<file path="config.mk">
export PLATFORM = asap7
export DESIGN_NAME = alu_ctrl_unit
export DESIGN_NICKNAME = d
export VERILOG_FILES = /design/src/rtl/alu_ctrl_unit.sv
export SDC_FILE = /design/constraint.sdc
export NUM_CORES = 1
export LEC_CHECK = 0
export BUFFER_PORTS_ARGS = -buffer_cell BUFx2_ASAP7_75t_R
export CORE_AREA = 2.5 2.5 9.9 10.1
export CORNER = BC
export CTS_CLUSTER_SIZE = 28
export DETAILED_ROUTE_END_ITERATION = 8
export DIE_AREA = 0 0 12.4 12.6
export HOLD_SLACK_MARGIN = 15.0
export PLACE_DENSITY_LB_ADDON = 0.1
export SYNTH_ARGS = -nofsm -noshare
export SYNTH_HDL_FRONTEND = slang
export SYNTH_SLANG_ARGS = --single-unit
</file>
<file path="constraint.sdc">
# times in ps, capacitances in fF
create_clock -name clk -period 458 [get_ports clk]
set_input_delay 45.8 -clock clk [delete_from_list [all_inputs] [get_ports clk]]
set_output_delay 45.8 -clock clk [all_outputs]
set_load 2 [all_outputs]
</file>
<file path="src/rtl/alu_ctrl_unit.sv">
// ALU control: decodes issued ops into the ALU select, stretches MUL as a
// multicycle path, evaluates the condition code and commits the flags.
module alu_ctrl_unit #(
  parameter int MUL_CYCLES = 2
) (
  input  logic       clk,
  input  logic       rst,
  input  logic       flush,
  input  logic       in_valid,
  output logic       in_ready,
  input  logic [3:0] in_op,
  input  logic [2:0] in_cond,
  input  logic       in_setf,
  output logic [2:0] alu_control,
  input  logic [3:0] alu_flags,
  output logic       out_valid,
  input  logic       out_ready,
  output logic       out_wr_rd,
  output logic       out_illegal,
  output logic       cond_pass,
  output logic [3:0] flags_q
);

  localparam int CW = (MUL_CYCLES > 1) ? $clog2(MUL_CYCLES) : 1;

  localparam logic [3:0] OP_ADD = 4'd0;
  localparam logic [3:0] OP_SUB = 4'd1;
  localparam logic [3:0] OP_MUL = 4'd2;
  localparam logic [3:0] OP_SLL = 4'd3;
  localparam logic [3:0] OP_SRL = 4'd4;
  localparam logic [3:0] OP_CMP = 4'd5;

  typedef enum logic [1:0] {
    IDLE  = 2'd0,
    WAIT  = 2'd1,
    VALID = 2'd2
  } state_t;

  typedef struct packed {
    logic [3:0] op;
    logic [2:0] cond;
    logic       setf;
    logic       ill;
  } stage_t;

  state_t        st;
  stage_t        stg;
  logic [CW-1:0] cnt;

  logic accept;
  logic hs;
  logic in_mul;
  logic fn, fz, fv;

  assign out_valid = (st == VALID);
  assign in_ready  = ((st == IDLE) | (out_valid & out_ready)) & ~flush;
  assign accept    = in_valid & in_ready;
  assign hs        = out_valid & out_ready;
  assign in_mul    = (in_op == OP_MUL);

  assign fn = flags_q[3];
  assign fz = flags_q[2];
  assign fv = flags_q[0];

  always_comb begin
    cond_pass = 1'b1;
    unique case (stg.cond)
      3'd0: cond_pass = 1'b1;
      3'd1: cond_pass = fz;
      3'd2: cond_pass = ~fz;
      3'd3: cond_pass = ~fz & (fn == fv);
      3'd4: cond_pass = (fn == fv);
      3'd5: cond_pass = (fn != fv);
      3'd6: cond_pass = fz | (fn != fv);
      3'd7: cond_pass = 1'b0;
      default: cond_pass = 1'b0;
    endcase
  end

  always_comb begin
    alu_control = 3'b100;
    unique case (stg.op)
      OP_ADD: alu_control = 3'b000;
      OP_SUB: alu_control = 3'b001;
      OP_CMP: alu_control = 3'b001;
      OP_MUL: alu_control = 3'b010;
      OP_SLL: alu_control = 3'b011;
      OP_SRL: alu_control = 3'b111;
      default: alu_control = 3'b100;
    endcase
  end

  assign out_illegal = out_valid & stg.ill;
  assign out_wr_rd   = out_valid & cond_pass &
                       (stg.op != OP_CMP) & ~stg.ill;

  always_ff @(posedge clk) begin
    if (rst) begin
      st      <= IDLE;
      cnt     <= '0;
      stg     <= '0;
      flags_q <= '0;
    end else if (flush) begin
      st  <= IDLE;
      cnt <= '0;
    end else begin
      if (hs & stg.setf & cond_pass & ~stg.ill)
        flags_q <= alu_flags;
      if (accept) begin
        stg.op   <= in_op;
        stg.cond <= in_cond;
        stg.setf <= in_setf | (in_op == OP_CMP);
        stg.ill  <= (in_op > OP_CMP);
        if (in_mul && (MUL_CYCLES > 1)) begin
          st  <= WAIT;
          cnt <= CW'(1);
        end else begin
          st  <= VALID;
          cnt <= '0;
        end
      end else begin
        unique case (st)
          WAIT: begin
            if (cnt == CW'(MUL_CYCLES - 1)) begin
              st  <= VALID;
              cnt <= '0;
            end else begin
              cnt <= cnt + 1'b1;
            end
          end
          VALID: if (out_ready) st <= IDLE;
          default: st <= IDLE;
        endcase
      end
    end
  end

endmodule

</file>
==> summary.log, run 1 <==
qor: critical_path.rr_worst_depth 5
qor: synth.synth.lib_cells_used.distinct 26
qor: synth.postSynthCellCount 107
qor: timing.clock_skew 1.68 ps
qor: drt.dr_wl_m3 133 um
qor: synth.yosysMostFrequentCell INVx1
qor: cells_and_area.antenna_cells 0
qor: critical_path.worst-path-stages 6
qor: timing.timing.final.crit_period 255 ps
qor: critical_path.path_class register to primary output
qor: power.leakage_power_figure 9.55 nW
qor: timing.final_max_slew_viol_count 0
qor: critical_path.timing.critical_path.buf_inv 1
qor: place.weighted_congestion_at_the_end_of_routability_driven_global_placement 0.507
qor: cts.cts-hold-fix-buffers 0
qor: grt.largest_net_degree_at_the_start_of_global_routing 20
qor: timing.final-setup-viol-count 0
qor: place.io_buffer_count 28
qor: cts.clk_root_buffer_cell BUFx2
qor: drt.drtIter0Drc 37
qor: floorplan.design.die.area 156 um^2
qor: cts.cts.path.max_buffers 2
qor: floorplan.top_level_ports 29
qor: power.powerDensity 6600 nW/um^2
qor: cells_and_area.fin_cells 187
qor: synth.netlist_top_cells_count 17 x INVx1, 16 x DFFHQNx1, 14 x OA211x2, 13 x NAND2x1, 8 x AO21x1
qor: cts.cts_buffers 3
qor: synth.main_flop_type_after_synthesis DFFHQNx1
qor: cts.clock_sinks 16
qor: cts.worst_skew_pair.late_latency 32 ps
qor: floorplan.initial_utilization 24.6%
qor: floorplan.die_y 12.6 um
qor: timing.slew_headroom 64.2%
qor: critical_path.worst-path-max-fanout 6
qor: critical_path.critPathCaptureType primary output
qor: cts.cts.htree.levels 1
qor: floorplan.die-width 12.4 um
qor: synth.yosysWarningCount 1
qor: grt.remaining_global_route_overflow 0
qor: timing.final.period_utilization 55.6%
qor: drt.ant_nets 0
qor: critical_path.crit_arrival 209 ps
qor: cts.post_cts.repair.setup_buffers 0
qor: synth.synth_top_cell_area_share 35.4%
qor: cts.clock_tree_from_tritoncts done
qor: drt.remaining_drc_errors 0
qor: critical_path.timing.critical_path.slowest_cell_delay 54 ps
qor: critical_path.path_cells NAND2x1, OA211x2, OAI22x1, OA21x2, AND4x1, BUFx2
qor: cells_and_area.finalCoreUtilization 30.7%
qor: grt.first_pass_grt_wire_length 479 um
qor: drt.vias_per_cell 5.43
qor: drt.m4_wirelength 38 um
qor: power.power.ir.vdd_worst 1.10 mV
qor: place.detailedPlacementHpwl 263 um
qor: floorplan.core_area 53.5 um^2
qor: drt.route.layer.m2.wl 126 um
qor: critical_path.worst_path_dominant_cell_family compound AO/OA/AOI/OAI gates
qor: synth.ys_async_sr_fraction 0%
qor: critical_path.slowest_stage DFFHQNx1
qor: hold_path.hold_path_depth 2
qor: critical_path.critPathLaunchType register
qor: timing.unrepaired_setup_endpoints_after_global_routing false
qor: synth.synth.cell_area 13.2 um^2
qor: synth.synth_seq_area_share 35.4%
qor: synth.synth_area_per_cell 0.123 um^2
qor: synth.yosys_register_bits 16
qor: timing.timing.fmax 3930 MHz
qor: run_status.status finished clean
qor: cts.clkSlewWorstSetupHoldPaths 20 ps
qor: floorplan.core.rowCount 27
qor: synth.netlist_top_cells_area DFFHQNx1 35%, OA211x2 12%, NAND2x1 8.6%
qor: timing.tightestPinTransition 114 ps
qor: drt.detail_route.wl_per_cell 1.71 um
qor: cells_and_area.net_count_final 152
qor: drt.route.vias.total 1015
qor: timing.hold_violations 0
qor: hold_path.path_category_of_the_worst_min_delay_check input pin to register
qor: timing.setup_tns 0 ps
qor: grt.track_usage 2.45%
qor: synth.synth_area_leader_cell DFFHQNx1
qor: grt.first_global_vias 971
qor: cells_and_area.area_growth 24.8%
qor: synth.syn-num-nets 124
qor: drt.finalWirelength 319 um
qor: run.timing.max_cap.violations 0
qor: cts.cts-resized-gates 0
qor: critical_path.worst-endpoint-required 412 ps
qor: drt.drt-pass1-iter-count 4
qor: cells_and_area.drive_gt1_share 43.6%
qor: place.dp.cells 184
-- stage by stage --
| stage | hold WS [ps] | area (um^2) | total power, mW | setup WS (ps) |
|---|---|---|---|---|
| 4_1_cts | 17.7 | 16.4 | 0.110 | 202 |
| 5_1_grt | 17.7 | 16.4 | 0.113 | 197 |
| 6_report | 18.2 | 16.4 | 0.109 | 203 |
| 2_1_floorplan | 41.1 | 13.2 | 0.0781 | 257 |
| 3_5_place_dp | 46.7 | 16.2 | 0.0854 | 234 |
| 3_3_place_gp | 46.9 | 16.2 | 0.0853 | 236 |
-- final cells by class --
class	count	area, um^2
Clock buffer	3	0.219
Multi-Input combinational cell	69	7.20
Fill cell	277	37.1
Tap cell	54	1.57
Inverter	17	0.744
Sequential cell	16	4.67
Timing Repair Buffer	28	2.04
-- routing by layer --
layer | track usage [%] | vias to the layer above | share of wire, %
M1 | - | 424 | -
M2 | 4.91 | 514 | 39
M3 | 4.04 | 62 | 42
M4 | 1.86 | 15 | 12
M5 | 1.40 | 0 | 6.3
M6 | 0 | 0 | 0
M7 | 0 | - | 0
-- power by group --
part           switching [mW]  leakage (nW)  internal, mW
sequential            0.00357          2.61        0.0553
combinational          0.0115          6.81        0.0128
clock                  0.0164         0.130       0.00896
-- registers in the layout (all words and copies together) (netlist names) --
register  count
flags_q       4
cnt           1
st            2
stg           9
-- cells by family after synthesis --
family,Yosys count,share of synthesized area (%)
XOR/XNOR,1,1.22
buffers and inverters,22,9.96
flip-flops,16,35.4
AND/OR/NAND/NOR,35,24.7
AO/OA/AOI/OAI,33,28.8
-- placed cells by master (no fill, tap or decap), drive strengths merged --
cell	n
OA31	1
AND3	4
AND5	1
DFFHQN	16
OAI22	2
NOR2	2
OA21	3
AND4	3
OR2	2
NAND2	13
OAI21	3
BUF	31
OR4	3
OA211	14
AO21	8
AOI211	1
AOI21	1
OR3	3
AND2	4
INV	17
XNOR2	1
-- worst paths after layout --
check	start	endpoint	slack, ps
max	stg[2]$_SDFFE_PP0P_	out_wr_rd	203
min	rst	st[1]$_SDFFE_PP0P_	18
max reg2reg	st[0]$_SDFFE_PP0P_	cnt$_SDFFE_PP0P_	245
min reg2reg	stg[1]$_SDFFE_PP0P_	stg[1]$_SDFFE_PP0P_	47
Note: power is estimated with default switching activity, not from simulation.
==> run 2, diff against run 1 <==
==> constraint.sdc (replaced) <==
# times in ps, capacitances in fF
create_clock -name clk -period 266 [get_ports clk]
set_input_delay 26.6 -clock clk [delete_from_list [all_inputs] [get_ports clk]]
set_output_delay 26.6 -clock clk [all_outputs]
set_load 2 [all_outputs]
==> run 2 against run 1 <==
Effect of this change: via count grew 5.0%; worst setup slack worse by 170 ps; clock power rose by 120%; total power up 87%; highest routed layer unchanged.
==> summary.log, run 2 (synthesis results as in run 1) <==
qor: grt.remaining_global_route_overflow 0
qor: hold_path.path_category_of_the_worst_min_delay_check input pin to register
qor: cells_and_area.antenna_cells 0
qor: cells_and_area.area_growth 34.6%
qor: critical_path.crit_arrival 209 ps
qor: place.detailedPlacementHpwl 264 um
qor: cells_and_area.final_cell_mix 46 x BUFx2, 17 x INVx1, 16 x DFFHQNx1, 14 x OA211x2, 13 x NAND2x1
qor: grt.track_usage 2.55%
qor: cts.post_cts.repair.setup_buffers 0
qor: floorplan.initial_utilization 24.6%
qor: drt.route.vias.total 1066
qor: timing.timing.fmax 4250 MHz
qor: cts.cts-hold-fix-buffers 13
qor: timing.final.period_utilization 88.4%
qor: cells_and_area.registers_with_the_highest_flip_flop_counts stg (9), flags_q (4), st (2)
qor: timing.final-setup-viol-count 0
qor: timing.tightestPinTransition 66.4 ps
qor: critical_path.worst_r2r_endpoint stg[2]$_SDFFE_PP0P_
qor: critical_path.path_class register to primary output
qor: cts.clkSlewWorstSetupHoldPaths 21 ps
qor: place.instance_area_at_placement 16.3 um^2
qor: place.io_buffer_count 28
qor: drt.ant_nets 0
qor: floorplan.core.rowCount 27
qor: cts.cts_buffers 3
qor: critical_path.critPathLaunchType register
qor: critical_path.slowest_stage DFFHQNx1
qor: cells_and_area.finalInstanceArea 17.7 um^2
qor: critical_path.worst_path_dominant_cell_family compound AO/OA/AOI/OAI gates
qor: drt.drt-pass1-iter-count 2
qor: critical_path.critPathCaptureType primary output
qor: power.power.ir.vdd_worst 1.94 mV
qor: cts.cts.htree.levels 1
qor: critical_path.worst-path-max-fanout 6
qor: floorplan.die-width 12.4 um
qor: power.p_total 0.203 mW
qor: timing.setup_tns 0 ps
qor: drt.vias_per_cell 5.23
qor: critical_path.worst-endpoint-required 239 ps
qor: grt.largest_net_degree_at_the_start_of_global_routing 19
qor: power.leakage_power_figure 10.4 nW
qor: grt.first_global_vias 1069
qor: drt.drtIter0Drc 33
qor: drt.remaining_drc_errors 0
qor: cells_and_area.fin_cells 204
qor: timing.timing.final.crit_period 235 ps
qor: timing.final_max_slew_viol_count 0
qor: hold_path.hold_path_depth 3
qor: critical_path.crit-reg2reg-launch st[1]$_SDFFE_PP0P_
qor: critical_path.rr_worst_depth 5
qor: run_status.status finished clean
qor: timing.clock_skew 2.36 ps
qor: place.weighted_congestion_at_the_end_of_routability_driven_global_placement 0.531
qor: grt.first_pass_grt_wire_length 511 um
qor: cells_and_area.net_count_final 168
qor: cells_and_area.layout_commonest_cell BUFx2
qor: cells_and_area.number_of_flip_flops_under_the_largest_register_name 9
qor: critical_path.path_cells NAND2x1, OA211x2, OAI22x1, OA21x2, AND4x1, BUFx2
qor: hold_path.hp-start in_setf
qor: power.powerDensity 11400 nW/um^2
qor: cells_and_area.registers.top_by_ff_count stg
qor: cts.clock_sinks 16
qor: hold_path.hold_path_end stg[1]$_SDFFE_PP0P_
qor: critical_path.timing.critical_path.buf_inv 1
qor: run.timing.max_cap.violations 0
qor: floorplan.core_area 53.5 um^2
qor: floorplan.top_level_ports 29
qor: drt.detail_route.wl_per_cell 1.56 um
qor: cts.cts.path.max_buffers 2
qor: timing.hold_violations 0
qor: cts.cts-resized-gates 0
qor: critical_path.worst_r2r_setup_slack 89 ps
qor: cells_and_area.drive_gt1_share 50.0%
qor: cts.worst_skew_pair.late_latency 33 ps
qor: cts.clk_root_buffer_cell BUFx2
qor: timing.fin_hold_ws 21.0 ps
qor: floorplan.design.die.area 156 um^2
qor: floorplan.die_y 12.6 um
qor: timing.unrepaired_setup_endpoints_after_global_routing false
qor: timing.slew_headroom 79.3%
qor: cts.clock_tree_from_tritoncts done
qor: critical_path.timing.critical_path.slowest_cell_delay 55 ps
qor: drt.finalWirelength 318 um
qor: place.dp.cells 185
[run 2: cell types whose count changed in the layout (fill, tap and decap cells not counted)]
| cell | delta |
|---|---|
| BUFx3 | +1 |
| BUFx2 | +15 |
| BUFx4f | +1 |
[run 2: area by class of cell]
type	instances	area, um^2
repair buffers	44	3.22
flip-flops and latches	16	4.67
clock buffers	4	0.335
inverters	17	0.744
well taps	54	1.57
fillers	271	35.8
multi-input cells	69	7.20
[run 2: layer usage]
metal / vias up / track usage (%) / wire length (um)
M1: 457 / - / -
M2: 539 / 5.40 / 134
M3: 50 / 4.59 / 136
M4: 20 / 1.44 / 29
M5: 0 / 1.09 / 17
M6: 0 / 0 / 0
M7: - / 0 / 0
[run 2: metrics by stage]
step           util, %  setup WS (ps)
2_1_floorplan        -           84.3
3_3_place_gp      30.5           72.8
3_5_place_dp      30.5           69.9
4_1_cts           32.9           30.7
5_1_grt           33.1           24.8
6_report          33.1           30.9
[run 2: worst max path at each step]
stage / start / end / slack, ps / depth (start not counted)
3_5_place_dp: stg[2]$_SDFFE_PP0P_ / out_wr_rd / 70 / 6
4_1_cts: stg[2]$_SDFFE_PP0P_ / out_wr_rd / 31 / 6
3_3_place_gp: stg[2]$_SDFFE_PP0P_ / out_wr_rd / 73 / 6
2_1_floorplan: stg[2]$_SDFFE_PP0P_ / out_wr_rd / 84 / 5
6_report: stg[2]$_SDFFE_PP0P_ / out_wr_rd / 31 / 6
5_1_grt: stg[2]$_SDFFE_PP0P_ / out_wr_rd / 25 / 6
[run 2: tightest hold or removal path, delay by kind of cell]
| kind | cells | cell delay (ps) |
|---|---|---|
| buf+inv | 1 | 10 |
| simple gates | 2 | 30 |
[run 2: report_power, final]
group          switching [mW]  leakage (nW)  internal (mW)
logic                  0.0209          7.58         0.0256
registers             0.00610          2.61         0.0952
clock network          0.0306         0.217         0.0243
total                  0.0575          10.4          0.145
==> run 3, diff against run 2 <==
==> config.mk (replaced) <==
export PLATFORM = asap7
export DESIGN_NAME = alu_ctrl_unit
export DESIGN_NICKNAME = d
export VERILOG_FILES = /design/src/rtl/alu_ctrl_unit.sv
export SDC_FILE = /design/constraint.sdc
export NUM_CORES = 1
export LEC_CHECK = 0
export ABC_AREA = 1
export BUFFER_PORTS_ARGS = -buffer_cell BUFx2_ASAP7_75t_R
export CORE_AREA = 2.5 2.5 10.3 10.5
export CORNER = BC
export CTS_CLUSTER_SIZE = 28
export DETAILED_ROUTE_END_ITERATION = 8
export DIE_AREA = 0 0 12.8 13
export HOLD_SLACK_MARGIN = 15.0
export SYNTH_ARGS = -nofsm -noshare
export SYNTH_HDL_FRONTEND = slang
export SYNTH_SLANG_ARGS = --single-unit
==> run 3 against run 2 <==
Effect of this change: maximum frequency up 14%; register-to-register slack gained 7 ps; non-clock buffer count down 9; critical endpoint unchanged; sequential share of layout area down 1.2 points; clock skew barely moved; final cell count rose by 4.9%; count of clock-buffer cells in the layout stayed put; clock power about the same.
==> summary.log, run 3 <==
qor: synth.postSynthCellCount 123
qor: cells_and_area.drive_gt1_share 48.7%
qor: drt.remaining_drc_errors 0
qor: run_status.status finished clean
qor: cells_and_area.registers_with_the_highest_flip_flop_counts stg (9), flags_q (4), st (2)
qor: grt.track_usage 2.28%
qor: drt.vias_per_cell 4.88
qor: floorplan.design.die.area 166 um^2
qor: power.powerDensity 10700 nW/um^2
qor: synth.syn-num-nets 140
qor: critical_path.slowest_stage DFFHQNx1
qor: critical_path.critPathLaunchType register
qor: synth.synth_top_cell_area_share 31.8%
qor: timing.final.period_utilization 77.5%
qor: synth.yosys_register_bits 16
qor: floorplan.core.rowCount 28
qor: grt.first_global_vias 1031
qor: critical_path.worst_r2r_endpoint cnt$_SDFFE_PP0P_
qor: timing.timing.fmax 4850 MHz
qor: cts.cts_buffers 3
qor: critical_path.path_class register to primary output
qor: hold_path.hp-start out_ready
qor: synth.synth_area_per_cell 0.119 um^2
qor: timing.slew_headroom 73.1%
qor: synth.synth_area_leader_cell DFFHQNx1
qor: cts.post_cts.repair.setup_buffers 0
qor: drt.drt-pass1-iter-count 2
qor: timing.unrepaired_setup_endpoints_after_global_routing false
qor: critical_path.crit-reg2reg-launch st[0]$_SDFFE_PP0P_
qor: hold_path.path_category_of_the_worst_min_delay_check input pin to register
qor: power.leakage_power_figure 11.2 nW
qor: critical_path.worst-path-max-fanout 3
qor: place.instance_area_at_placement 17.8 um^2
qor: grt.largest_net_degree_at_the_start_of_global_routing 14
qor: timing.tightestPinTransition 86.0 ps
qor: drt.ant_nets 0
qor: cts.clock_tree_from_tritoncts done
qor: critical_path.rr_worst_depth 8
qor: cells_and_area.registers.top_by_ff_count stg
qor: cells_and_area.n_fill_cell 316
qor: hold_path.hold_path_depth 4
qor: critical_path.worst_r2r_setup_slack 96 ps
qor: timing.final-setup-viol-count 0
qor: synth.synth.cell_area 14.7 um^2
qor: synth.synth_seq_area_share 31.8%
qor: cells_and_area.final_cell_mix 38 x BUFx2, 21 x INVx1, 16 x DFFHQNx1, 14 x NAND2x1, 11 x OA21x2
qor: cells_and_area.layout_commonest_cell BUFx2
qor: floorplan.initial_utilization 25.1%
qor: critical_path.path_cells XOR2x1, OAI21x1, NAND2x1, NAND2x1, AND3x1, BUFx2
qor: cts.cts.htree.levels 1
qor: critical_path.crit_arrival 179 ps
qor: cts.cts.path.max_buffers 2
qor: timing.setup_tns 0 ps
qor: synth.synth.lib_cells_used.distinct 24
qor: power.power.ir.vdd_worst 2.15 mV
qor: timing.timing.final.crit_period 206 ps
qor: grt.grt_most_used_layer M3
qor: floorplan.top_level_ports 29
qor: place.detailedPlacementHpwl 262 um
qor: cts.cts-resized-gates 0
qor: synth.ys_async_sr_fraction 0%
qor: cells_and_area.finalInstanceArea 18.6 um^2
qor: critical_path.worst-endpoint-required 239 ps
qor: cells_and_area.fin_cells 214
qor: cts.worst_skew_pair.late_latency 33 ps
qor: cells_and_area.number_of_flip_flops_under_the_largest_register_name 9
qor: grt.m3_usage 4.98%
qor: place.io_buffer_count 28
qor: floorplan.die_y 13 um
qor: timing.hold_violations 0
qor: grt.grt_util_m2 3.95%
qor: hold_path.hold_path_end st[1]$_SDFFE_PP0P_
qor: synth.netlist_top_cells_area DFFHQNx1 32%, NAND2x1 8.4%, OA21x2 7.7%
qor: synth.yosysMostFrequentCell INVx1
qor: cts.cts-hold-fix-buffers 7
qor: place.dp.cells 203
qor: drt.route.vias.total 1045
qor: cts.clock_sinks 16
qor: drt.drtIter0Drc 14
qor: critical_path.critical-path-top-cell-by-count NAND2x1
qor: timing.clock_skew 2.36 ps
qor: drt.detail_route.wl_per_cell 1.40 um
qor: synth.netlist_top_cells_count 21 x INVx1, 16 x DFFHQNx1, 14 x NAND2x1, 11 x OA21x2, 8 x AND2x2
qor: run.timing.max_cap.violations 0
qor: drt.finalWirelength 300 um
qor: floorplan.die-width 12.8 um
qor: cts.clk_root_buffer_cell BUFx2
qor: grt.groute.layer.m4.usage 1.33%
qor: cells_and_area.net_count_final 176
qor: critical_path.critPathCaptureType primary output
qor: place.weighted_congestion_at_the_end_of_routability_driven_global_placement 0.490
qor: synth.yosysWarningCount 1
qor: cells_and_area.antenna_cells 0
qor: floorplan.core_area 58.4 um^2
qor: critical_path.timing.critical_path.slowest_cell_delay 48 ps
qor: grt.remaining_global_route_overflow 0
qor: timing.final_max_slew_viol_count 0
qor: cells_and_area.area_growth 27.0%
qor: synth.main_flop_type_after_synthesis DFFHQNx1
qor: grt.first_pass_grt_wire_length 482 um
qor: cts.clkSlewWorstSetupHoldPaths 22 ps
==> run 3: changes by cell type in the layout (fill, tap and decap cells not counted), sizes merged, moves of 4 or more <==
| cell | before | now |
|---|---|---|
| OA211 | 14 | 3 |
| BUF | 48 | 39 |
| INV | 17 | 26 |
| NOR2 | 2 | 10 |
| OA21 | 3 | 11 |
| AOI21 | 1 | 6 |
| AND2 | 4 | 8 |
| AO21 | 8 | 4 |
| OAI21 | 3 | 7 |
==> run 3: worst max-delay path, delay by kind of cell (launching register included) <==
kind,cells,cell delay [ps]
xor gates and xnor gates,1,25
AOI/OAI and AO/OA,1,12
buffers and inverters,1,15
DFF,1,48
and+or+nand+nor,3,45
==> run 3: layer usage <==
metal | wire, um | part of all wire, %
M7 | 0 | 0
M6 | 0 | 0
M5 | 17 | 5.7
M4 | 24 | 8.0
M3 | 151 | 50
M2 | 107 | 36
==> run 3: stage by stage <==
step | total power [mW] | hold WS (ps) | util, % | worst slack (ps)
floorplan | 0.137 | 31.4 | - | 108
CTS | 0.201 | 16.4 | 31.9 | 58.0
detailed placement | 0.147 | 39.2 | 30.4 | 96.5
global placement | 0.147 | 38.9 | 30.4 | 95.8
finish | 0.200 | 15.9 | 31.9 | 59.9
global route | 0.207 | 15.8 | 31.9 | 53.2
==> run 3: worst max path at each step <==
stage                            start                   to  slack [ps]  cells after the start
5_1_grt        flags_q[3]$_SDFFE_PP0P_            out_wr_rd          53                      6
3_5_place_dp        st[0]$_SDFFE_PP0P_     cnt$_SDFFE_PP0P_          96                      8
3_3_place_gp        st[1]$_SDFFE_PP0P_     cnt$_SDFFE_PP0P_          96                      8
6_report       flags_q[3]$_SDFFE_PP0P_            out_wr_rd          60                      6
2_1_floorplan       st[0]$_SDFFE_PP0P_  stg[0]$_SDFFE_PP0P_         108                      8
4_1_cts        flags_q[3]$_SDFFE_PP0P_            out_wr_rd          58                      6
==> run 3: cell type report <==
| type | count | area (um^2) | area share [%] |
|---|---|---|---|
| flip-flops and latches | 16 | 4.67 | 25.1 |
| inverters | 26 | 1.30 | 6.97 |
| multi-input cells | 77 | 8.12 | 43.7 |
| well taps | 56 | 1.63 | 8.78 |
| clock buffers | 4 | 0.335 | 1.80 |
| repair buffers | 35 | 2.55 | 13.7 |
==> run 3: where the power goes <==
part / switching [mW] / internal (mW) / total [mW]
Combinational: 0.0234 / 0.0230 / 0.0464
Clock: 0.0304 / 0.0243 / 0.0548
Sequential: 0.00375 / 0.0949 / 0.0987
Total: 0.0576 / 0.142 / 0.200
==> run 3: cells by family (layout without fill, tap and decap cells) <==
group / Yosys count / in the layout / share of synthesized area, %
flip-flops: 16 / 16 / 31.8
AO/OA/AOI/OAI: 32 / 32 / 23.7
buffers and inverters: 30 / 65 / 12.7
XOR/XNOR: 2 / 2 / 2.29
AND/OR/NAND/NOR: 43 / 43 / 29.5
